**src/rtl/alu_arbiter.sv**
```systemverilog
// Round-robin arbiter/sequencer sharing one combinational ALU between two
// requesters: accept in IDLE, drive ALU in EXEC, hold response in RESP.
module alu_arbiter #(
  parameter int DATA_W = 64,
  parameter int OP_W   = 4
) (
  input  logic              clk,
  input  logic              rst_n,
  input  logic              req_valid0,
  input  logic              req_valid1,
  output logic              req_ready0,
  output logic              req_ready1,
  input  logic [DATA_W-1:0] req_a0,
  input  logic [DATA_W-1:0] req_b0,
  input  logic [OP_W-1:0]   req_op0,
  input  logic [DATA_W-1:0] req_a1,
  input  logic [DATA_W-1:0] req_b1,
  input  logic [OP_W-1:0]   req_op1,
  output logic              rsp_valid0,
  output logic              rsp_valid1,
  input  logic              rsp_ready0,
  input  logic              rsp_ready1,
  output logic [DATA_W-1:0] rsp_result,
  output logic              rsp_zero,
  output logic              busy,
  output logic [DATA_W-1:0] alu_data1,
  output logic [DATA_W-1:0] alu_data2,
  output logic [OP_W-1:0]   alu_op,
  input  logic [DATA_W-1:0] alu_result,
  input  logic              alu_zero
);

  typedef enum logic [1:0] {IDLE, EXEC, RESP} state_t;

  state_t            state;
  logic              last;
  logic              owner;
  logic [DATA_W-1:0] op_a;
  logic [DATA_W-1:0] op_b;
  logic [OP_W-1:0]   op_code;
  logic              rsp_v0;
  logic              rsp_v1;
  logic              busy_q;
  logic              grant0;
  logic              grant1;
  logic              consume;

  // On a tie the requester that was not granted last time wins.
  always_comb begin
    grant0 = 1'b0;
    grant1 = 1'b0;
    if (state == IDLE) begin
      grant0 = req_valid0 && (!req_valid1 || last);
      grant1 = req_valid1 && (!req_valid0 || !last);
    end
  end

  assign consume = owner ? rsp_ready1 : rsp_ready0;

  always_ff @(posedge clk or negedge rst_n) begin
    if (!rst_n) begin
      state      <= IDLE;
      last       <= 1'b1;
      owner      <= 1'b0;
      op_a       <= '0;
      op_b       <= '0;
      op_code    <= '0;
      rsp_result <= '0;
      rsp_zero   <= 1'b0;
      rsp_v0     <= 1'b0;
      rsp_v1     <= 1'b0;
      busy_q     <= 1'b0;
    end else begin
      case (state)
        IDLE: begin
          if (grant0 || grant1) begin
            op_a    <= grant1 ? req_a1  : req_a0;
            op_b    <= grant1 ? req_b1  : req_b0;
            op_code <= grant1 ? req_op1 : req_op0;
            owner   <= grant1;
            last    <= grant1;
            busy_q  <= 1'b1;
            state   <= EXEC;
          end
        end
        EXEC: begin
          rsp_result <= alu_result;
          rsp_zero   <= alu_zero;
          rsp_v0     <= !owner;
          rsp_v1     <= owner;
          state      <= RESP;
        end
        RESP: begin
          if (consume) begin
            rsp_v0 <= 1'b0;
            rsp_v1 <= 1'b0;
            busy_q <= 1'b0;
            state  <= IDLE;
          end
        end
        default: state <= IDLE;
      endcase
    end
  end

  assign req_ready0 = grant0;
  assign req_ready1 = grant1;
  assign rsp_valid0 = rsp_v0;
  assign rsp_valid1 = rsp_v1;
  assign busy       = busy_q;
  assign alu_data1  = op_a;
  assign alu_data2  = op_b;
  assign alu_op     = op_code;

endmodule

```
**config.mk**
```make
export PLATFORM = ihp-sg13g2
export DESIGN_NAME = alu_arbiter
export DESIGN_NICKNAME = d
export VERILOG_FILES = /design/src/rtl/alu_arbiter.sv
export SDC_FILE = /design/constraint.sdc
export NUM_CORES = 1
export LEC_CHECK = 0
export BUFFER_PORTS_ARGS = -buffer_cell sg13g2_buf_2
export CAP_MARGIN = 20
export CORE_MARGIN = 20
export CORE_UTILIZATION = 42
export DETAILED_ROUTE_END_ITERATION = 10
export GPL_ROUTABILITY_DRIVEN = 0
export HOLD_SLACK_MARGIN = 0.08
export PLACE_DENSITY = 0.88
export SYNTH_ARGS = -nofsm -noshare
export SYNTH_HDL_FRONTEND = slang
export SYNTH_SLANG_ARGS = --single-unit
```
**constraint.sdc**
```tcl
create_clock -name clk -period 1.04 [get_ports clk]
set_input_delay 0 -clock clk [delete_from_list [all_inputs] [get_ports clk]]
set_output_delay 0 -clock clk [all_outputs]
set_load 0.005 [all_outputs]
```
-- Yosys cells after proc, flatten, opt, wreduce, memory -nomap -nowiden
Index checks and enable logic that the tools add are counted.
- register bits after elaboration: 204
- input port bits: 335
- output and inout port bits: 202
- word-level logic and storage cells: 45
- equality and inequality tests: 4
- multiplexer cells: 14
- reductions and logical operators: 16
- operator list (operator ; count):
    $mux 64 ; 2
    $pmux 1 s2 ; 3
    $pmux 2 s3 ; 1
    $reduce_and 2->1 ; 3
    $mux 1 ; 5
    $logic_not 1->1 ; 4
    $mux 2 ; 2
    $mux 4 ; 1
    $reduce_bool 2->1 ; 2
    $logic_or 1x1->1 ; 3
    $reduce_and 3->1 ; 1
    $eq 2x1->1 const B ; 1
    $eq 2x2->1 const B ; 1
    $logic_and 1x1->1 ; 2
    $logic_not 2->1 ; 1
    $ne 2x1->1 const B ; 1
    $ne 2x2->1 const B ; 1

-- Logic depth before layout (Yosys ltp)
Gate-level depths: netlist of the first run.
- depth in word-level cells: 7
- gate-level depth with buffers: 9
- depth with buffers taken out: 5

-- Worst setup path after synthesis of the first run
OpenSTA, ideal clock, no wires.
- path type: reg-to-reg
- start: register state[1]
- end: register op_b[17], in the netlist alu_data2[17]
- library setup time: 0.122 ns
- arrival time: 0.892 ns
- required time: 0.918 ns
- slack: 0.026 ns
- cell stages (with the launch flop): 10
- buffers on the path: 5
- period minus slack after synthesis: 1.014 ns
- path through: dfrbpq_1 -> buf_8 -> nor2_2 -> and3_1 -> buf_8 -> nand2b_1 -> buf_8 -> buf_16 -> buf_16 -> o21ai_1
- word-level cells in the longest chain between the ends: 4
- elaborated cells on any way between the ends: 6
- those cells by class: mux: 3; reduce/logical: 3
- RTL lines (element ; RTL line ; RTL):
    start: declaration ; 35 ; state_t state;
    start signal: assignment ; 62 ; state <= IDLE;
    start signal: assignment ; 83 ; state <= EXEC;
    start signal: assignment ; 91 ; state <= RESP;
    $logic_not 2->1 * ; 52, 74 ;
    $mux 1 ; 52 ; if (state == IDLE) begin
    $logic_or 1x1->1 ; 76 ; if (grant0 || grant1) begin
    $reduce_and 2->1 (no source line) ; - ;
    end signal: assignment ; 78 ; op_b <= grant1 ? req_b1 : req_b0;
    end: declaration ; 39 ; logic [DATA_W-1:0] op_b;
Mark *: on every way between the ends. The rest lies on a longest branch, timed or not.
A chain may end at the register's enable or synchronous reset.

-- Worst setup path after layout of the first run
- start: register state[0]
- end: register op_a[61], in the netlist alu_data1[61]
- word-level cells in the longest chain between the ends: 4
- elaborated cells on any way between the ends: 6
- those cells by class: mux: 3; reduce/logical: 3
- RTL lines (element ; RTL line ; RTL):
    $logic_not 2->1 * ; 52, 74 ;
    $mux 1 ; 52 ;
    $logic_or 1x1->1 ; 76 ;
    $reduce_and 2->1 (no source line) ; - ;
    end signal: assignment ; 77 ; op_a <= grant1 ? req_a1 : req_a0;
    end: declaration ; 38 ; logic [DATA_W-1:0] op_a;
Marked as above.

==> results.cfg, run 1 <==
[worst_setup_path]
critPathLaunchType = register
cp-startpoint = state[0]
arrival_ps = 1350
cpMostUsedCell = buf_2
worst-setup-path-type = reg2reg
end_kind = register
path_max_fanout = 5
cp_slowest_stage_delay_ps = 190
reg2reg_setup_slack_ps = -170
worstPathCellList = nor2_2, nand3_1, buf_2, inv_8, buf_16, buf_2, a22oi_1, o21ai_1
cp_slowest_cell = dfrbpq_1
reg2reg_from = state[0]
cp.required_ps = 1180
r2r_cells = 8
crit_family = buffers and inverters
path_buf_inv = 4
path_depth = 8
rr_endpoint = alu_data1[61]

[timing]
final_hold_viol_count = 0
drv_fanout = 0
skew_ps = 10.4
fmax_mhz = 827
maxSlewHeadroom = 0.887
worst_pin_slew_ps = 284
rsz0062_at_grt = yes
fin_crit_ps = 1210
report.final.setup_viol = 137
post-route-worst-setup-slack_ps = -169
finalMaxSlewViolations = 0
post-route-period-util = 1.16

[floorplan]
die-area_um2 = 54800
core_region_area_um2 = 36600
dieHeight_um = 234
start_util = 0.433
ios = 537
tap_cells = 0
die_x_um = 234
rows = 50

[route]
wl_um = 80100
drtAntennaViolNets = 0
metal4_length_um = 10800
wl_metal2_um = 35900
drc = 0
vias = 11900
dr_wl_metal3_um = 33000
drtIter0Drc = 1528
wl_per_cell_um = 45.6
viasPerCell = 6.79
first_pass_iters = 5

[pwr]
power_density_nw_per_um2 = 1350
worst_ir_drop_vdd_mv = 27.1
p_leak_nw = 866

[yosys]
syn_avg_cell_area_um2 = 21.1
syn_nets = 1086
ys_types = 20
yosysSeqAreaShare = 0.632
synth_area_um2 = 15800
synth-seq-cells = 204
synth_warnings = 1
netlist_instances = 751

[global_route]
grt_max_degree = 9
grt_use_total = 0.163
grt_pass1_wl_um = 98400
grt_pass1_vias = 11000
antenna_found_initial = 0
overflow = 0

[clock_tree]
cts.path.max_buffers = 3
numCtsBuffers = 31
cts.clk_slew.worst_paths_ps = 30
clkSinkCount = 204
cts_root_buf = buf_8
cts_tree = built
htree_levels = 2
insertion_delay_ps = 300

[run]
maxCapViolCount = 0

[layout]
areaGrowthSynthToFinish_pct = 88.4
fin_nets = 2093
stdcell_count = 1759
drive_gt1_frac = 0.397
diodes = 0

[outcome]
status = complete, but fails checks
violations = setup timing

[place]
io_buffers = 536
dp_slack_ps = -297
dp.cells = 1372
hpwlAfterDp_um = 41400

[worst_hold_path]
min_to = state[0]
min_from = req_valid0
worstHoldPathCells = 4
hold_path_class = in2reg
## per-layer routing
layer / vias up / GRT usage / part of all wire
Metal1: 4791 / - / -
Metal4: 46 / 0.0270 / 0.13
Metal2: 5854 / 0.397 / 0.45
Metal5: - / 0.000695 / 0.0051
Metal3: 1248 / 0.246 / 0.41
## layout by cell type (no fill, tap or decap)
cell type | Yosys | final
dfrbpq_2 | 0 | 2
buf_1 | 3 | 37
nand2_1 | 6 | 6
and3_2 | 0 | 1
buf_16 | 11 | 58
nand3_1 | 1 | 1
nand2b_1 | 4 | 3
nand2b_2 | 0 | 1
a21oi_2 | 0 | 1
dfrbpq_1 | 204 | 202
buf_4 | 5 | 18
a221oi_1 | 1 | 1
inv_4 | 1 | 1
a21oi_1 | 6 | 5
a21o_1 | 2 | 2
buf_2 | 30 | 562
inv_1 | 136 | 136
nor2_2 | 1 | 1
nor2_1 | 2 | 2
o21ai_1 | 132 | 132
buf_8 | 6 | 53
a22oi_1 | 133 | 133
dlygate4sd3_1 | 0 | 334
mux2_1 | 66 | 66
inv_8 | 0 | 1
## worst reg2reg max path: cells and delay by family (launching register included)
family / cells / stage delay (ps)
compound gates: 2 / 260
buf+inv: 4 / 410
flops: 1 / 190
simple gates: 2 / 200
## layout make-up
type | instances | area (um^2)
Clock buffer | 33 | 1390
Clock inverter | 1 | 10.9
Fill cell | 976 | 6760
Inverter | 137 | 758
Multi-Input combinational cell | 355 | 4080
Sequential cell | 204 | 10000
Timing Repair Buffer | 1029 | 13600
## power by group
| part | switching (mW) | internal, mW | total, mW |
|---|---|---|---|
| Clock | 2.41 | 4.25 | 6.67 |
| Sequential | 1.99 | 16.1 | 18.1 |
| Combinational | 7.22 | 8.25 | 15.5 |
## Yosys cell counts
library cell	count	share of area
buf_16	11	0.032
buf_4	5	0.0046
inv_1	136	0.047
a21oi_1	6	0.0034
buf_8	6	0.0090
a221oi_1	1	0.00092
a22oi_1	133	0.091
mux2_1	66	0.076
nand2b_1	4	0.0023
o21ai_1	132	0.076
nand2_1	6	0.0028
buf_2	30	0.017
a21o_1	2	0.0016
nor2_2	1	0.00069
and3_1	1	0.00080
inv_4	1	0.00069
nand3_1	1	0.00057
buf_1	3	0.0014
nor2_1	2	0.00092
dfrbpq_1	204	0.63
## cell families after synthesis
| kind of cell | Yosys count | synth area share |
|---|---|---|
| simple gates | 15 | 0.00803 |
| buf+inv | 192 | 0.111 |
| compound gates | 274 | 0.173 |
| mux | 66 | 0.0757 |
| flops | 204 | 0.632 |
## sequential cells by signal, summed over array words and instances, names as in the netlist
register / count
owner: 1
rsp_valid0: 1
busy: 1
last: 1
alu_data1: 64
state: 2
alu_data2: 64
rsp_valid1: 1
alu_op: 4
rsp_zero: 1
rsp_result: 64
## worst max path at each step
stage               slack (ps)       endpoint
floorplan                   30  alu_data2[17]
global placement           -60  alu_data2[27]
detailed placement        -300  alu_data1[59]
CTS                        -90  alu_data1[27]
global route              -210  alu_data1[20]
finish                    -170  alu_data1[61]
## through the flow
stage,power [mW],util,TNS [ps],hold slack (ps),area [um^2]
2_1_floorplan,22.6,-,0,97.0,15800
3_3_place_gp,27.7,0.587,-1950,175,21500
3_5_place_dp,28.2,0.588,-11620,194,21500
4_1_cts,36.6,0.772,-4870,-82.7,28200
5_1_grt,41.2,0.815,-16640,87.5,29800
6_report,40.2,0.815,-9150,91.5,29800
## timing repair
action / in CTS / in global routing
setup buffers: 15 / 6
resized for setup: 53 / 76
setup endpoints to repair: 179 / 184
hold endpoints to repair: 201 / 50
hold buffers: 285 / 49
pin swaps: 12 / 34
(Power assumes the default switching activity.)
==> run 2, diff against run 1 <==
--- a/config.mk
+++ b/config.mk
@@ -5,6 +5,7 @@
 export SDC_FILE = /design/constraint.sdc
 export NUM_CORES = 1
 export LEC_CHECK = 0
+export ABC_AREA = 1
 export BUFFER_PORTS_ARGS = -buffer_cell sg13g2_buf_2
 export CAP_MARGIN = 20
 export CORE_MARGIN = 20
==> results.cfg, run 2 <==
[yosys]
syn_nets = 1095
ys_types = 20
synth-seq-cells = 204
synthTopCellsByArea = dfrbpq_1 62%, nand2_1 9.3%, a22oi_1 8.7%, mux2_1 7.4%, nand2_2 4.8%
synth_top_area_share = 0.625
yosysSeqAreaShare = 0.625
synth_warnings = 1
netlist_instances = 760
synth-main-ff-cell = dfrbpq_1
synth_top_area_cell = dfrbpq_1
synth.most_common_cell = nand2_1
synth_area_um2 = 16000
netlist_top_cells_count = 206 x nand2_1, 204 x dfrbpq_1, 129 x a22oi_1
syn_avg_cell_area_um2 = 21.1

[place]
dp_slack_ps = -74.0
hpwlAfterDp_um = 42100
io_buffers = 536
place_area_um2 = 21800

[layout]
diodes = 0
final_area_um2 = 29400
layout_commonest_cell = buf_2
fin_nets = 2102
final_cell_mix = 569 x buf_2, 334 x dlygate4sd3_1, 202 x dfrbpq_1, 185 x nand2_1, 129 x a22oi_1
nFillCells = 1088
areaGrowthSynthToFinish_pct = 83.8
drive_gt1_frac = 0.439

[floorplan]
dieHeight_um = 235
core_region_area_um2 = 36800
tap_cells = 0
die-area_um2 = 55300
rows = 50
start_util = 0.434
die_x_um = 235
ios = 537

[clock_tree]
htree_levels = 2
clkSinkCount = 204
numCtsBuffers = 31
cts.clk_slew.worst_paths_ps = 30
cts.path.max_buffers = 3
insertion_delay_ps = 300
cts_root_buf = buf_8
cts_tree = built

[route]
drc = 0
vias = 12100
wl_per_cell_um = 45.9
wl_um = 81100
wl_metal2_um = 36300
metal4_length_um = 11900
drtAntennaViolNets = 0
drtIter0Drc = 1669
first_pass_iters = 5
viasPerCell = 6.85
dr_wl_metal3_um = 32500

[run]
maxCapViolCount = 0

[timing]
fmax_mhz = 909
worst_pin_slew_ps = 287
rsz0062_at_grt = yes
maxSlewHeadroom = 0.886
post-route-worst-setup-slack_ps = -60.3
skew_ps = 11.4
fin_crit_ps = 1100
finalMaxSlewViolations = 0
report.final.setup_viol = 16
post-route-period-util = 1.06
final_hold_viol_count = 0
drv_fanout = 0
fin_hold_ws_ps = 110

[worst_setup_path]
reg2reg_from = state[0]
critPathLaunchType = register
rr_endpoint = alu_data1[25]
path_max_fanout = 8
reg2reg_setup_slack_ps = -60
worst-setup-path-type = reg2reg
r2r_cells = 8
cp.required_ps = 1210
end_kind = register
arrival_ps = 1270

[global_route]
overflow = 0
grt_max_degree = 9
grt_use_total = 0.163
grt_pass1_wl_um = 98800
grt_pass1_vias = 10900
antenna_found_initial = 0

[worst_hold_path]
min_to = owner
worstHoldPathCells = 4
hold_path_class = in2reg
min_from = req_valid1

[pwr]
power_density_nw_per_um2 = 1330
worst_ir_drop_vdd_mv = 40.0
p_leak_nw = 878
finalPower_mw = 39.1

[outcome]
status = complete, but fails checks
violations = setup timing
[run 2: cell count changes in the layout (fill, tap and decap cells not counted), sizes merged, moves of 2 or more]
cell and delta:
nand3 +6, nor2b +4, inv -130, a21oi -5, nand2 +271, a21o -2
a22oi -4, nand2b +3, buf -3, o21ai -129
[run 2: where the power goes]
| part | total (mW) | internal [mW] | switching, mW |
|---|---|---|---|
| clock | 6.70 | 4.25 | 2.45 |
| sequential | 18.1 | 16.1 | 2.04 |
| combinational | 14.3 | 7.23 | 7.05 |
| total | 39.1 | 27.6 | 11.5 |
[run 2: what timing repair did]
item                                   CTS  global route
pin swaps                                1            29
cloned                                   0             0
endpoints found under the hold margin  206            50
setup endpoints to repair               64           164
hold buffers                           285            50
resized for setup                       10            88
setup buffers                            4            11
[run 2: cell families after synthesis]
| logic type | count (synthesis) | share of synthesized area |
|---|---|---|
| AOI/OAI and AO/OA | 133 | 0.0898 |
| buffers and inverters | 60 | 0.0580 |
| muxes | 65 | 0.0737 |
| DFF | 204 | 0.625 |
| and+or+nand+nor | 298 | 0.154 |
[run 2: area by class of cell]
| cell class | instances | area, um^2 | area share |
|---|---|---|---|
| repair buffers | 1027 | 12800 | 0.435 |
| flip-flops and latches | 204 | 10000 | 0.340 |
| multi-input cells | 496 | 5160 | 0.176 |
| clock buffers | 33 | 1390 | 0.0472 |
| inverters | 7 | 52.6 | 0.00179 |
| clock inverters | 1 | 10.9 | 0.000370 |
[run 2: metal layers]
| metal | vias up | global-route usage | part of all wire |
|---|---|---|---|
| Metal3 | 1340 | 0.240 | 0.40 |
| Metal5 | - | 0.000881 | 0.0062 |
| Metal2 | 5892 | 0.402 | 0.45 |
| Metal1 | 4814 | - | - |
| Metal4 | 72 | 0.0319 | 0.15 |
[run 2: critical path, stage by stage, from the launching register on]
cell and delay (ps):
dfrbpq_2 180, nor2_2 90, nand2_1 80, nor2b_2 80
buf_8 120, buf_8 100, buf_4 110, a22oi_1 120
nand2_1 80
[run 2: worst max-delay path by stage]
stage | to | slack, ps | start | cells past startpoint
3_5_place_dp | alu_data2[20] | -70 | state[1] | 8
2_1_floorplan | alu_data2[47] | 110 | state[0] | 9
4_1_cts | req_ready0 | -2 | state[1] | 6
3_3_place_gp | alu_data2[31] | -20 | state[0] | 8
6_report | alu_data1[25] | -60 | state[0] | 8
5_1_grt | alu_data1[25] | -100 | state[0] | 8
[run 2: metrics by stage]
| stage | utilization | std cells | TNS (ps) |
|---|---|---|---|
| final | 0.798 | 1768 | -293 |
| after global routing | 0.798 | 1768 | -2870 |
| after CTS | 0.759 | 1708 | -1.56 |
| after detailed placement | 0.592 | 1385 | -1040 |
| after global placement | 0.592 | 1385 | -124 |
| after floorplan | - | 760 | 0 |
==> run 3, diff against run 2 <==
--- a/config.mk
+++ b/config.mk
@@ -13,7 +13,8 @@
 export DETAILED_ROUTE_END_ITERATION = 10
 export GPL_ROUTABILITY_DRIVEN = 0
 export HOLD_SLACK_MARGIN = 0.08
-export PLACE_DENSITY = 0.88
+export PLACE_DENSITY = 0.75
+export RECOVER_POWER = 50
 export SYNTH_ARGS = -nofsm -noshare
 export SYNTH_HDL_FRONTEND = slang
 export SYNTH_SLANG_ARGS = --single-unit
==> results.cfg, run 3 (synthesis results as in run 2) <==
[outcome]
status = complete, but fails checks
violations = setup timing

[worst_setup_path]
arrival_ps = 1300
cp.required_ps = 1190
critPathLaunchType = register
path_max_fanout = 7
reg2reg_setup_slack_ps = -110
end_kind = register
rr_endpoint = alu_data2[6]
reg2reg_from = state[0]
r2r_cells = 8
worst-setup-path-type = reg2reg

[pwr]
finalPower_mw = 40.4
p_sw_frac = 0.295
power.switching_mw = 11.9
worst_ir_drop_vdd_mv = 71.4
p_leak_nw = 831
power_density_nw_per_um2 = 1330
p_clk_frac = 0.169
combPwrFrac = 0.386
p_int_mw = 28.5
seq_power_share = 0.445

[layout]
nFillCells = 1141
drive_gt1_frac = 0.354
fin_nets = 2113
areaGrowthSynthToFinish_pct = 89.3
final_cell_mix = 357 x buf_2, 334 x dlygate4sd3_1, 260 x buf_1, 202 x dfrbpq_1, 145 x nand2_2
diodes = 0
layout_commonest_cell = buf_2
final_util = 0.822

[global_route]
antenna_found_initial = 0
grt_use_total = 0.154
overflow = 0
grt_pass1_vias = 10600
grt_pass1_wl_um = 93500
grt_max_degree = 9

[run]
maxCapViolCount = 0

[floorplan]
ios = 537
tap_cells = 0
die_x_um = 235
core_region_area_um2 = 36800
rows = 50
start_util = 0.434
die-area_um2 = 55300
dieHeight_um = 235

[timing]
post-route-period-util = 1.11
fmax_mhz = 868
final_hold_viol_count = 0
report.final.setup_viol = 109
fin_crit_ps = 1150
worst_pin_slew_ps = 273
drv_fanout = 0
post-route-worst-setup-slack_ps = -112
rsz0062_at_grt = yes
skew_ps = 10.3
finalSetupTns_ps = -3260
finalMaxSlewViolations = 0
maxSlewHeadroom = 0.891

[place]
io_buffers = 536
dp_slack_ps = -116
hpwlAfterDp_um = 41700

[route]
routed.top_layer = Metal5
metal4_length_um = 10600
wl_metal2_um = 37100
dr_wl_metal3_um = 32100
first_pass_iters = 5
wl_per_cell_um = 44.9
wl_um = 79900
vias = 11800
drtIter0Drc = 1265
viasPerCell = 6.64
drtAntennaViolNets = 0
drc = 0

[worst_hold_path]
min_to = alu_data2[46]
min_from = req_b1[46]
hold_path_class = in2reg
worstHoldPathCells = 4

[clock_tree]
insertion_delay_ps = 310
clkSinkCount = 204
cts.path.max_buffers = 3
cts.clk_slew.worst_paths_ps = 30
cts_tree = built
cts_root_buf = buf_8
numCtsBuffers = 31
htree_levels = 2
## run 3: layout make-up
cell class	instances	area (um^2)	share of cell area
clock buffer	33	1390	0.0458
multi-input combinational	496	5360	0.177
clock inverter	1	10.9	0.000359
inverter	7	50.8	0.00168
sequential	204	10000	0.330
timing repair buffer	1038	13500	0.445
## run 3: stage by stage
step	instances	hold WS, ps	cell area (um^2)
finish	1779	263	30300
global route	1779	246	30300
CTS	1704	-87.7	27900
detailed placement	1381	192	21800
global placement	1380	189	21800
floorplan	760	97.0	16000
## run 3: worst max-delay path, stage by stage, from the launching register on
cell and delay, ps:
dfrbpq_2 180, nor2_2 120, nand3_1 160, nand2_2 100, inv_8 90, buf_16 110, buf_16 80, nand2_1 50
nand2_1 120
## run 3: layer usage
metal   vias to the layer above  track usage
Metal4                       23       0.0257
Metal5                        -            0
Metal2                     5799        0.382
Metal1                     4845            -
Metal3                     1150        0.228
## run 3: worst max path at each step
stage | startpoint | end | slack [ps] | cells past startpoint
2_1_floorplan | state[0] | alu_data2[47] | 110 | 9
3_3_place_gp | state[0] | alu_data2[38] | -50 | 8
3_5_place_dp | state[0] | alu_data2[45] | -120 | 8
4_1_cts | state[1] | req_ready1 | -6 | 6
5_1_grt | state[0] | alu_data2[6] | -200 | 8
6_report | state[0] | alu_data2[6] | -110 | 8
## run 3: timing repair
item,CTS,global route
setup endpoints to repair,110,162
setup buffers,4,26
hold endpoints to repair,213,49
hold buffers,285,49
gates resized for setup,10,199
pin swaps,2,40
## run 3: power by group through the flow
stage | registers (mW) | clock network, mW | logic [mW]
2_1_floorplan | 17.4 | 0 | 5.24
3_3_place_gp | 17.4 | 0 | 10.8
3_5_place_dp | 17.5 | 0 | 10.9
4_1_cts | 17.5 | 6.56 | 11.8
5_1_grt | 18.2 | 7.06 | 16.3
6_report | 18.0 | 6.84 | 15.6
